### config.mk
export PLATFORM = asap7
export DESIGN_NAME = vga_timing_gen
export DESIGN_NICKNAME = d
export VERILOG_FILES = /design/src/rtl/vga_timing_gen.sv
export SDC_FILE = /design/constraint.sdc
export NUM_CORES = 1
export LEC_CHECK = 0
export BUFFER_PORTS_ARGS = -buffer_cell BUFx2_ASAP7_75t_R
export CAP_MARGIN = 40
export CELL_PAD_IN_SITES_DETAIL_PLACEMENT = 1
export CELL_PAD_IN_SITES_GLOBAL_PLACEMENT = 2
export CORE_MARGIN = 1.5
export CORE_UTILIZATION = 42
export CORNER = WC
export CTS_BUF_LIST = BUFx8_ASAP7_75t_R
export CTS_CLUSTER_SIZE = 20
export DETAILED_ROUTE_END_ITERATION = 8
export PLACE_DENSITY_LB_ADDON = 0.2
export SLEW_MARGIN = 40
export SYNTH_ARGS = -nofsm -noshare
export SYNTH_HDL_FRONTEND = slang
export SYNTH_SLANG_ARGS = --single-unit
### constraint.sdc
# times in ps, capacitances in fF
create_clock -name clk -period 785 [get_ports clk]
set_input_delay 157 -clock clk [delete_from_list [all_inputs] [get_ports clk]]
set_output_delay 157 -clock clk [all_outputs]
set_load 5 [all_outputs]
### src/rtl/vga_timing_gen.sv
// Parametrised VESA-style raster timing generator: pixel coordinates, data-enable,
// polarity-configurable syncs, line/frame strobes and a frame counter, gated by pix_en.
module vga_timing_gen #(
   parameter int H_VISIBLE  = 1024,
   parameter int H_FRONT    = 24,
   parameter int H_SYNC     = 136,
   parameter int H_BACK     = 160,
   parameter int V_VISIBLE  = 768,
   parameter int V_FRONT    = 3,
   parameter int V_SYNC     = 6,
   parameter int V_BACK     = 29,
   parameter int HSYNC_POL  = 0,
   parameter int VSYNC_POL  = 0,
   parameter int PIPE_DELAY = 0,
   parameter int FCNT_W     = 16,
   localparam int H_TOTAL   = H_VISIBLE + H_FRONT + H_SYNC + H_BACK,
   localparam int V_TOTAL   = V_VISIBLE + V_FRONT + V_SYNC + V_BACK,
   localparam int HW        = $clog2(H_TOTAL),
   localparam int VW        = $clog2(V_TOTAL)
) (
   input  logic              clk,
   input  logic              rst,
   input  logic              pix_en,
   output logic [HW-1:0]     x,
   output logic [VW-1:0]     y,
   output logic              de,
   output logic              hsync,
   output logic              vsync,
   output logic              line_start,
   output logic              frame_start,
   output logic [FCNT_W-1:0] frame_cnt
);

   localparam logic [HW-1:0] H_LAST = HW'(H_TOTAL - 1);
   localparam logic [HW-1:0] H_VIS  = HW'(H_VISIBLE);
   localparam logic [HW-1:0] HS_BEG = HW'(H_VISIBLE + H_FRONT);
   localparam logic [HW-1:0] HS_END = HW'(H_VISIBLE + H_FRONT + H_SYNC);
   localparam logic [VW-1:0] V_LAST = VW'(V_TOTAL - 1);
   localparam logic [VW-1:0] V_VIS  = VW'(V_VISIBLE);
   localparam logic [VW-1:0] VS_BEG = VW'(V_VISIBLE + V_FRONT);
   localparam logic [VW-1:0] VS_END = VW'(V_VISIBLE + V_FRONT + V_SYNC);
   localparam logic          HS_ON  = (HSYNC_POL != 0);
   localparam logic          VS_ON  = (VSYNC_POL != 0);
   // Control bundle order: {de, hsync, vsync, line_start, frame_start}
   localparam logic [4:0]    CTL_IDLE = {1'b0, ~HS_ON, ~VS_ON, 1'b0, 1'b0};

   if (H_VISIBLE < 1 || H_FRONT < 1 || H_SYNC < 1 || H_BACK < 1 ||
       V_VISIBLE < 1 || V_FRONT < 1 || V_SYNC < 1 || V_BACK < 1) begin : g_bad_timing
      $error("vga_timing_gen: all H_*/V_* timing parameters must be >= 1");
   end
   if (PIPE_DELAY < 0 || PIPE_DELAY > 4) begin : g_bad_delay
      $error("vga_timing_gen: PIPE_DELAY must be in 0..4");
   end

   logic [HW-1:0]     h_q, h_d, x_q, x_d;
   logic [VW-1:0]     v_q, v_d, y_q, y_d;
   logic [FCNT_W-1:0] fcnt_q, fcnt_d;
   logic [4:0]        ctl_q, ctl_d, ctl_out;
   logic              de_s, hs_act_s, vs_act_s;

   always_comb begin
      h_d    = h_q;
      v_d    = v_q;
      fcnt_d = fcnt_q;
      if (rst) begin
         h_d    = {HW{1'b0}};
         v_d    = {VW{1'b0}};
         fcnt_d = {FCNT_W{1'b0}};
      end else if (pix_en) begin
         if (h_q == H_LAST) begin
            h_d = {HW{1'b0}};
            if (v_q == V_LAST) begin
               v_d    = {VW{1'b0}};
               fcnt_d = fcnt_q + 1'b1;
            end else begin
               v_d = v_q + 1'b1;
            end
         end else begin
            h_d = h_q + 1'b1;
         end
      end else begin
         h_d = h_q;
      end
   end

   always_comb begin
      de_s     = (h_q < H_VIS) && (v_q < V_VIS);
      hs_act_s = (h_q >= HS_BEG) && (h_q < HS_END);
      vs_act_s = (v_q >= VS_BEG) && (v_q < VS_END);
   end

   // Output stage: one enabled cycle behind the counters
   always_comb begin
      x_d   = x_q;
      y_d   = y_q;
      ctl_d = ctl_q;
      if (rst) begin
         x_d   = {HW{1'b0}};
         y_d   = {VW{1'b0}};
         ctl_d = CTL_IDLE;
      end else if (pix_en) begin
         x_d   = h_q;
         y_d   = v_q;
         ctl_d = {de_s,
                  hs_act_s ? HS_ON : ~HS_ON,
                  vs_act_s ? VS_ON : ~VS_ON,
                  (h_q == {HW{1'b0}}),
                  (h_q == {HW{1'b0}}) && (v_q == {VW{1'b0}})};
      end else begin
         ctl_d = ctl_q;
      end
   end

   always_ff @(posedge clk) begin
      h_q    <= h_d;
      v_q    <= v_d;
      fcnt_q <= fcnt_d;
      x_q    <= x_d;
      y_q    <= y_d;
      ctl_q  <= ctl_d;
   end

   if (PIPE_DELAY > 0) begin : g_dly
      logic [4:0] pipe_q [PIPE_DELAY];
      logic [4:0] pipe_d [PIPE_DELAY];

      // Alignment delay for the control bundle; advances with the pixel clock only
      always_comb begin
         for (int i = 0; i < PIPE_DELAY; i++) begin
            pipe_d[i] = pipe_q[i];
         end
         if (rst) begin
            for (int i = 0; i < PIPE_DELAY; i++) begin
               pipe_d[i] = CTL_IDLE;
            end
         end else if (pix_en) begin
            pipe_d[0] = ctl_q;
            for (int i = 1; i < PIPE_DELAY; i++) begin
               pipe_d[i] = pipe_q[i-1];
            end
         end else begin
            pipe_d[0] = pipe_q[0];
         end
      end

      always_ff @(posedge clk) begin
         for (int i = 0; i < PIPE_DELAY; i++) begin
            pipe_q[i] <= pipe_d[i];
         end
      end

      assign ctl_out = pipe_q[PIPE_DELAY-1];
   end else begin : g_nodly
      assign ctl_out = ctl_q;
   end

   assign x         = x_q;
   assign y         = y_q;
   assign frame_cnt = fcnt_q;
   assign {de, hsync, vsync, line_start, frame_start} = ctl_out;

endmodule
==> Yosys cells after proc, flatten, opt, wreduce, memory -nomap -nowiden <==
Index checks and enable logic that the tools add are counted.
W data, S select, Z words.
{ "op_classes": {"addsub": 3, "magnitude_cmp": 6, "eq_ne": 2, "mux": 4, "reduce_logical": 8} }
{ "ops": {"columns": ["operator", "n"], "rows": [
  ["$lt A11 B11 Y1 const B", 2],
  ["$lt A10 B10 Y1 const B", 2],
  ["$add A16 B1 Y16 const B", 1],
  ["$add A11 B1 Y11 const B", 1],
  ["$eq A11 B11 Y1 const B", 1],
  ["$ge A11 B11 Y1 const B", 1],
  ["$logic_not A11 Y1", 1],
  ["$mux W11", 1],
  ["$add A10 B1 Y10 const B", 1],
  ["$eq A10 B10 Y1 const B", 1],
  ["$ge A10 B10 Y1 const B", 1],
  ["$logic_not A10 Y1", 1],
  ["$mux W10", 1],
  ["$logic_and A1 B1 Y1", 4],
  ["$reduce_and A3 Y1", 1],
  ["$mux W1", 2],
  ["$reduce_and A2 Y1", 1]
]} }
{ "totals": {"regBits": 63, "input_bits": 3, "out_inout_bits": 42, "wordCells": 29} }

==> Logic depth before layout (Yosys ltp) <==
Gate-level depths: netlist (run 1).
{ "logic_depth": {"word_depth": 3, "ltp_mapped": 8, "ltp_nobuf": 5} }

==> Worst setup path before layout (run 1) <==
No wires, ideal clock.
{ "synth_timing": {"kind": "input-to-reg", "start": "in pix_en", "end": "reg v_q[4]", "setup_ps": 27.6, "arrival_ps": 519.8, "t_required_ps": 757.4, "setup_slack_ps": 237.6, "path_stages": 7, "path_buffers": 2, "path_cell_list": "BUFx2 > INVx2 > OR5x1 > BUFx6f > OR5x1 > XOR2x2 > AND2x4"} }
{ "synth_via": {"elab_chain_cells": 1} }
{ "synth_rtl": {"columns": ["item", "line_no", "source"], "rows": [
  ["start: declaration", "23", "input logic pix_en,"],
  ["$reduce_and A2 Y1 (no line)", null, null],
  ["end signal: assignment", "116", "v_q <= v_d;"],
  ["end: declaration", "56", "logic [VW-1:0] v_q, v_d, y_q, y_d;"]
]} }
Every way passes these cells.
A chain may end at the register's enable or synchronous reset.

==> Final worst setup path (run 1) <==
{ "layout_timing": {"start": "reg h_q[3]", "end": "reg fcnt_q[9] (netlist: frame_cnt[9])"} }
{ "layout_via": {"elab_chain_cells": 2} }
{ "layout_rtl": {"columns": ["item", "line_no", "source"], "rows": [
  ["start: declaration", "55", "logic [HW-1:0] h_q, h_d, x_q, x_d;"],
  ["start signal: assignment", "115", "h_q <= h_d;"],
  ["$eq A11 B11 Y1", "70", "if (h_q == H_LAST) begin"],
  ["$reduce_and A3 Y1 (no line)", null, null],
  ["end signal: assignment", "117", "fcnt_q <= fcnt_d;"],
  ["end: declaration", "57", "logic [FCNT_W-1:0] fcnt_q, fcnt_d;"]
]} }
Every way passes these cells.

==> impl_metrics.toml, run 1 <==
[final_layout]
fillers = 733
diodes = 0
drive_gt1_share_pct = 34.1
synthToLayoutAreaGrowth_pct = 9.54
nets = 396
utilization_pct = 47.7

[sta]
slew_headroom_pct = 50.2
rsz0062_at_grt = "no"
layout_setup_ws_ps = 253
setup_violations = 0
min_period_over_period_pct = 67.8
fmax_ghz = 1.88
final_max_slew_viol_count = 0
skew_ps = 3.68
period_needed_ps = 532
holdWs_ps = 91.0
finalHoldViolCount = 0
tightest_slew_ps = 159
setup_tns_ps = 0

[global_routing]
grt.overflow.total = 0
grt_pass1_vias = 3044
grt_pass1_wl_um = 1500
use_m4_pct = 2.15
track_usage_pct = 6.36
top_usage_layer = "M2"
use_m3_pct = 11.5
use_m2_pct = 15.0
grt_max_degree = 44

[logic_synthesis]
synth-xor-area-share_pct = 2.41
synth_top_area_share_pct = 38.9
syn-num-nets = 379
synthTopCellsByArea = "DFFHQNx1 (39%), BUFx2 (6.0%), NAND2x1 (5.7%), INVx1 (5.2%), OA211x2 (4.7%)"
synth_ff_type = "DFFHQNx1"
synth_comb_area_leader = "simple AND/OR/NAND/NOR gates"
synthCells = 376
synthSimpleGateAreaFrac_pct = 28.2
synth_seq_cells = 63
syn_area_per_cell_um2 = 0.126
yosysTopAreaCell = "DFFHQNx1"
synth_cell_types = 32
synth_compound_area_share_pct = 17.3
yosysSeqAreaShare_pct = 38.9
ys_async_sr_fraction_pct = 0
synth_area_um2 = 47.2
synthAdderAreaFrac_pct = 0
yosysWarnings = 1

[clocking]
cts_root_buf = "BUFx8"
cts_setup_buffers = 0
cts_hold_buffers = 0
cts_tree = "built"
clockBufferDepth = 2
cts.clk_slew.worst_paths_ps = 21
clk_latency_ps = 74
htree_levels = 3
numCtsBuffers = 9
cts.sinks = 63
cts_resized = 0

[detailed_routing]
wirelength_um = 918
antenna_left = 0
drtPass1Iterations = 3
drc = 0
vias = 3192
wl_per_cell_um = 1.94
via_per_inst = 6.76
drt_iter0_markers = 113

[placement]
io_buffers = 44
dp_slack_ps = 216
place.gp.congestion = 0.503
hpwlAfterDp_um = 645

[worst_setup_path]
r2r_setup_slack_ps = 253
worstPathRequired_ps = 839
r2r_end = "frame_cnt[9]"
cp.arrival_ps = 586
startpoint_type = "flop"
reg2reg_depth = 5
critPathKind = "reg -> reg"
r2r-start = "h_q[3]"
path_max_fanout = 18
endpoint_kind = "flop"

[pwr]
combinationalPowerShare_pct = 8.8
power_density_nw_per_um2 = 2880
seq_power_share_pct = 52.3
vdd_drop_max_mv = 1.13
switching_share_pct = 23.4
p_int_uw = 113
power_switching_uw = 34.7
p_leak_nw = 665
pwr-share-clk_pct = 38.9

[floorplan]
chipWidth_um = 13.6
initial_core_util_pct = 43.5
rows = 38
core_area_um2 = 109
die_area_um2 = 185
die_h_um = 13.6
io_pins = 45

[min_path]
hp-class = "reg -> reg"
hold_path_depth = 1
min_from = "frame_cnt[5]"
holdPathEnd = "frame_cnt[5]"

[run_status]
outcome = "complete, no violations"

[flow_run]
cap_violations = 0
[layer usage]
| layer | routed length [um] | up-vias |
|---|---|---|
| M1 | - | 1287 |
| M2 | 428 | 1755 |
| M3 | 408 | 120 |
| M4 | 52 | 30 |
| M5 | 27 | 0 |
| M6 | 0 | 0 |
| M7 | 0 | - |
[sequential cells by signal, summed over array words and instances (netlist names)]
register	flops
frame_cnt	16
ctl_out	5
x	11
h_q	11
v_q	10
y	10
[placed cells by master (no fill, tap or decap), types with 2 or more instances in the layout]
cell      instances
AND2x2            9
AND2x4            2
AND3x1           22
AND4x1           10
AND5x1            7
AO21x1            6
AO31x2            4
AOI21x1           3
BUFx12            2
BUFx2            45
BUFx3             3
BUFx8             9
DFFHQNx1         63
INVx1            58
INVx2             3
NAND2x1          31
NOR2x1           11
OA211x2          19
OA21x2           15
OA31x2            7
OAI21x1           7
OR2x2             8
OR3x1            19
OR4x1            12
OR5x1             8
XNOR2x2           2
XOR2x2            4
[worst max-delay path, cell delays in order (launching register included)]
cell and delay [ps]:
DFFHQNx1 119, OR3x1 58, OR5x1 133, OR2x2 95
OR5x1 86, OAI21x1 15
[how the worst max path moves through the flow]
stage / cells after the start / start / slack [ps] / end
after global routing: 5 / h_q[3] / 241 / frame_cnt[12]
after CTS: 5 / h_q[3] / 252 / frame_cnt[12]
after global placement: 6 / pix_en / 222 / frame_cnt[9]
after floorplan: 7 / pix_en / 238 / v_q[4]
final: 5 / h_q[3] / 253 / frame_cnt[9]
after detailed placement: 6 / pix_en / 216 / frame_cnt[12]
[Yosys cell counts (3+ instances only)]
library cell	instances
AND3x1	22
DFFHQNx1	63
OR3x1	19
NOR2x1	11
AND2x2	9
OAI21x1	7
BUFx2	39
AND4x1	10
INVx1	56
AO31x2	4
OR4x1	12
XOR2x2	4
AOI21x1	3
AND5x1	7
OA21x2	15
NAND2x1	31
BUFx6f	3
OA31x2	7
OR2x2	8
OR5x1	8
OA211x2	19
AO21x1	6
[stage by stage]
stage,std cells,cell area (um^2),power [mW]
2_1_floorplan,376,47.2,0.0915
3_3_place_gp,453,49.1,0.0930
3_5_place_dp,456,49.5,0.0930
4_1_cts,470,51.3,0.150
5_1_grt,472,51.7,0.153
6_report,472,51.7,0.149
[logic make-up (layout without fill, tap and decap cells)]
group	count (synthesis)	count (layout)
AOI/OAI and AO/OA	63	63
xor gates and xnor gates	7	7
DFF	63	63
and+or+nand+nor	141	141
buffers and inverters	102	122
[power by group through the flow]
stage | Sequential, mW | Combinational [mW] | Clock [mW]
2_1_floorplan | 0.0801 | 0.0114 | 0
3_3_place_gp | 0.0802 | 0.0128 | 0
3_5_place_dp | 0.0802 | 0.0128 | 0
4_1_cts | 0.0779 | 0.0128 | 0.0588
5_1_grt | 0.0779 | 0.0138 | 0.0614
6_report | 0.0779 | 0.0131 | 0.0578
[final cells by class]
| cell class | count | area, um^2 | area share [%] |
|---|---|---|---|
| multi-input cells | 211 | 22.6 | 43.8 |
| flip-flops and latches | 63 | 18.4 | 35.5 |
| repair buffers | 51 | 4.16 | 8.03 |
| inverters | 57 | 2.54 | 4.90 |
| well taps | 76 | 2.22 | 4.28 |
| clock buffers | 9 | 1.57 | 3.04 |
| clock inverters | 5 | 0.248 | 0.479 |
No activity file was read; power rests on OpenSTA's default activity.
==> run 2, diff against run 1 <==
CORE_UTILIZATION = 35   (was 42)
clock period = 460 ps   (was 785 ps; I/O delays follow)
==> run 2 against run 1 <==
Critical path depth increased by 1. Global-route usage fell by 0.71 points. Critical endpoint is now h_q[10]. Largest cell class unchanged. Final area increased by 6.3%.
==> impl_metrics.toml, run 2 (synthesized netlist as in run 1, its figures left out) <==
[run_status]
outcome = "complete, no violations"

[final_layout]
nets = 432
diodes = 0
synthToLayoutAreaGrowth_pct = 16.4
mostFrequentLayoutCells = "BUFx2 (81), DFFHQNx1 (63), INVx1 (55)"
largest_reg_flops = 16
layout_commonest_cell = "BUFx2"
final_cells = 517
drive_gt1_share_pct = 40.6

[global_routing]
grt_pass1_vias = 3217
grt_max_degree = 44
grt.overflow.total = 0
grt_pass1_wl_um = 1550
track_usage_pct = 5.65

[clocking]
cts_tree = "built"
htree_levels = 3
cts_setup_buffers = 0
clockBufferDepth = 2
cts.clk_slew.worst_paths_ps = 21
clk_latency_ps = 75
cts_root_buf = "BUFx8"
cts_hold_buffers = 0
numCtsBuffers = 9
cts.sinks = 63

[detailed_routing]
vias = 3287
wl_m3_um = 425
drt_iter0_markers = 53
drc = 0
via_per_inst = 6.36
wl_m2_um = 439
wirelength_um = 953
wl_m4_um = 60
antenna_left = 0
drtPass1Iterations = 2
wl_per_cell_um = 1.84

[floorplan]
die_area_um2 = 214
chipWidth_um = 14.6
core_area_um2 = 131
die_h_um = 14.6
io_pins = 45
rows = 42
initial_core_util_pct = 36.0

[worst_setup_path]
critPathKind = "reg -> reg"
r2r-start = "h_q[5]"
r2r_setup_slack_ps = 14
r2r_end = "h_q[10]"
reg2reg_depth = 6
startpoint_type = "flop"
cp.arrival_ps = 502
endpoint_kind = "flop"
crit_slowest_cell = "OR5x2"
worstPathRequired_ps = 517
crit_chain = "OR3x1 > OR5x2 > BUFx3 > OR5x1 > XNOR2x1 > AND2x4"
slowest_delay_ps = 101
path_max_fanout = 8

[placement]
dp_slack_ps = -21.6
hpwlAfterDp_um = 699
place.gp.congestion = 0.514
place_inst = 500
io_buffers = 44

[min_path]
min_from = "rst"
hp-class = "in -> reg"
holdPathEnd = "frame_cnt[0]"
hold_path_depth = 3

[pwr]
power_density_nw_per_um2 = 4860
p_leak_nw = 728
vdd_drop_max_mv = 1.56

[sta]
final_max_slew_viol_count = 0
min_period_over_period_pct = 96.9
holdWs_ps = 86.7
fmax_ghz = 2.24
skew_ps = 3.83
setup_violations = 0
finalHoldViolCount = 0
tightest_slew_ps = 104
slew_headroom_pct = 67.5
period_needed_ps = 446
rsz0062_at_grt = "no"
layout_setup_ws_ps = 14.2

[flow_run]
cap_violations = 0
## run 2: changes by cell type in the layout (fill, tap and decap cells not counted), sizes merged
cell	before	now
INV	62	61
BUF	60	98
## run 2: layout make-up
type | instances | area (um^2)
clock buffers | 11 | 1.92
inverters | 57 | 2.57
repair buffers | 87 | 6.78
clock inverters | 4 | 0.248
flip-flops and latches | 63 | 18.4
well taps | 84 | 2.45
fillers | 826 | 76.0
multi-input cells | 211 | 22.7
## run 2: repair_timing
item,in CTS,in global routing
endpoints found under the setup margin,1,1
gates cloned,0,0
pin swaps,0,0
resized for setup,1,1
## run 2: stage by stage
step / TNS, ps / utilization, % / area (um^2) / power (mW)
final: 0 / 42.0 / 55.0 / 0.267
after floorplan: -6.17 / - / 47.3 / 0.156
after CTS: 0 / 41.6 / 54.5 / 0.269
after detailed placement: -60.4 / 39.9 / 52.3 / 0.159
after global placement: -38.6 / 39.9 / 52.3 / 0.159
after global routing: 0 / 42.0 / 55.0 / 0.276
## run 2: how the worst max path moves through the flow
| stage | startpoint | end | slack [ps] | depth (start not counted) |
|---|---|---|---|---|
| 6_report | h_q[5] | h_q[10] | 14 | 6 |
| 5_1_grt | h_q[5] | h_q[10] | 4 | 6 |
| 4_1_cts | h_q[5] | h_q[10] | 8 | 6 |
| 3_5_place_dp | pix_en | h_q[10] | -22 | 7 |
| 3_3_place_gp | pix_en | h_q[10] | -18 | 7 |
| 2_1_floorplan | h_q[4] | v_q[4] | -6 | 6 |
## run 2: layer usage
metal  global-route usage [%]  up-vias  part of all wire, %
M1                          -     1359                    -
M3                       9.99      117                   45
M7                          0        -                    0
M6                          0        0                    0
M2                       13.6     1775                   46
M5                       2.23        0                  2.9
M4                       1.93       36                  6.3
## run 2: power breakdown
part / switching [mW] / internal [mW]
sequential: 0.00102 / 0.131
clock: 0.0465 / 0.0651
combinational: 0.0134 / 0.00945
## run 2: worst max-delay path, delay by kind of cell, from the launching register on
kind	cells	cell delay (ps)
XOR/XNOR	1	26
buffers and inverters	1	49
flip-flops	1	82
AND/OR/NAND/NOR	4	268
==> run 3, diff against run 2 <==
CORE_MARGIN = 3   (was 1.5)
CORE_UTILIZATION = 42   (was 35)
clock period = 515 ps   (was 460 ps; I/O delays follow)
==> run 3 against run 2 <==
Cell count down 5.0%. Critical path type unchanged. Largest power group unchanged. Setup slack better by 37 ps. Die area up 29%. Sequential cell count unchanged.
==> impl_metrics.toml, run 3 (synthesized netlist as in run 1, its figures left out) <==
[detailed_routing]
antenna_left = 0
drtPass1Iterations = 4
drt_iter0_markers = 70
wl_m3_um = 448
drc = 0
wl_m4_um = 85
topRoutingLayerUsed = "M5"
wl_m2_um = 436
via_per_inst = 6.65
wirelength_um = 992
vias = 3264
wl_per_cell_um = 2.02

[worst_setup_path]
cp.arrival_ps = 521
worstSetupEndpoint = "h_q[10]"
reg2reg_depth = 6
startpoint_type = "flop"
worstPathRequired_ps = 572
cp-startpoint = "h_q[5]"
path_max_fanout = 8
endpoint_kind = "flop"
r2r-start = "h_q[5]"
r2r_setup_slack_ps = 51
r2r_end = "h_q[10]"
critPathKind = "reg -> reg"

[pwr]
vdd_drop_max_mv = 1.91
p_leak_nw = 694
power_density_nw_per_um2 = 4420

[final_layout]
drive_gt1_share_pct = 37.3
diodes = 0
layout_commonest_cell = "BUFx2"
fillers = 742
utilization_pct = 49.3
synthToLayoutAreaGrowth_pct = 12.8
mostFrequentLayoutCells = "BUFx2 (64), DFFHQNx1 (63), INVx1 (57)"
largest_reg_flops = 16
nets = 415

[flow_run]
cap_violations = 0

[sta]
rsz0062_at_grt = "no"
tightest_slew_ps = 131
final_max_slew_viol_count = 0
finalHoldViolCount = 0
setup_tns_ps = 0
min_period_over_period_pct = 90.1
holdWs_ps = 83.9
setup_violations = 0
slew_headroom_pct = 59.2
period_needed_ps = 464
fmax_ghz = 2.15
skew_ps = 4.75

[global_routing]
track_usage_pct = 4.32
grt.overflow.total = 0
grt_pass1_vias = 3151
grt_max_degree = 44
grt_pass1_wl_um = 1570

[clocking]
cts.sinks = 63
cts_hold_buffers = 0
cts_resized = 0
cts_root_buf = "BUFx8"
clk_latency_ps = 75
numCtsBuffers = 9
cts_tree = "built"
htree_levels = 3
cts_setup_buffers = 0
cts.clk_slew.worst_paths_ps = 21
clockBufferDepth = 2

[placement]
hpwlAfterDp_um = 748
io_buffers = 44
place.gp.congestion = 0.534

[floorplan]
initial_core_util_pct = 43.7
io_pins = 45
chipWidth_um = 16.6
die_area_um2 = 276
rows = 38
core_area_um2 = 108
die_h_um = 16.6

[min_path]
hp-class = "in -> reg"
hold_path_depth = 2

[run_status]
outcome = "complete, no violations"
==> run 3: layout make-up <==
cell class / count / area [um^2] / share of cell area [%]
timing repair buffer: 70 / 5.45 / 10.2
tap: 76 / 2.22 / 4.16
clock buffer: 11 / 1.92 / 3.61
multi-input combinational: 211 / 22.6 / 42.5
inverter: 57 / 2.52 / 4.73
sequential: 63 / 18.4 / 34.5
clock inverter: 3 / 0.146 / 0.274
==> run 3: worst max-delay path: stages, from the launching register on <==
cell and delay (ps):
DFFHQNx1 80, OR3x1 48, OR5x1 112, BUFx2 62, OR5x1 88, XNOR2x1 25, AND2x4 31
==> run 3: how the worst min path moves through the flow <==
| stage | start | slack (ps) | to |
|---|---|---|---|
| after global routing | rst | 87 | x[0] |
| after floorplan | frame_cnt[5] | 84 | frame_cnt[5] |
| after global placement | frame_cnt[5] | 89 | frame_cnt[5] |
| after detailed placement | frame_cnt[5] | 91 | frame_cnt[5] |
| final | rst | 84 | x[0] |
| after CTS | rst | 84 | x[0] |
==> run 3: power by group <==
group	leakage (nW)	internal, mW	switching (mW)
combinational	491	0.00815	0.0120
clock	37.7	0.0573	0.0391
sequential	166	0.117	0.000933
==> run 3: metrics by stage <==
stage | total power, mW | setup slack (ps) | std cells | cell area (um^2)
floorplan | 0.139 | 21.6 | 376 | 47.2
finish | 0.235 | 50.9 | 491 | 53.3
global placement | 0.142 | 46.9 | 473 | 50.6
detailed placement | 0.142 | 42.2 | 475 | 50.8
CTS | 0.237 | 50.1 | 489 | 52.8
global route | 0.242 | 35.7 | 491 | 53.3
==> run 3: layer usage <==
layer  vias up  track usage [%]
M7           -                0
M6           0                0
M5           0             1.11
M4          28             2.37
M3         120             7.88
M2        1792             9.70
M1        1324                -
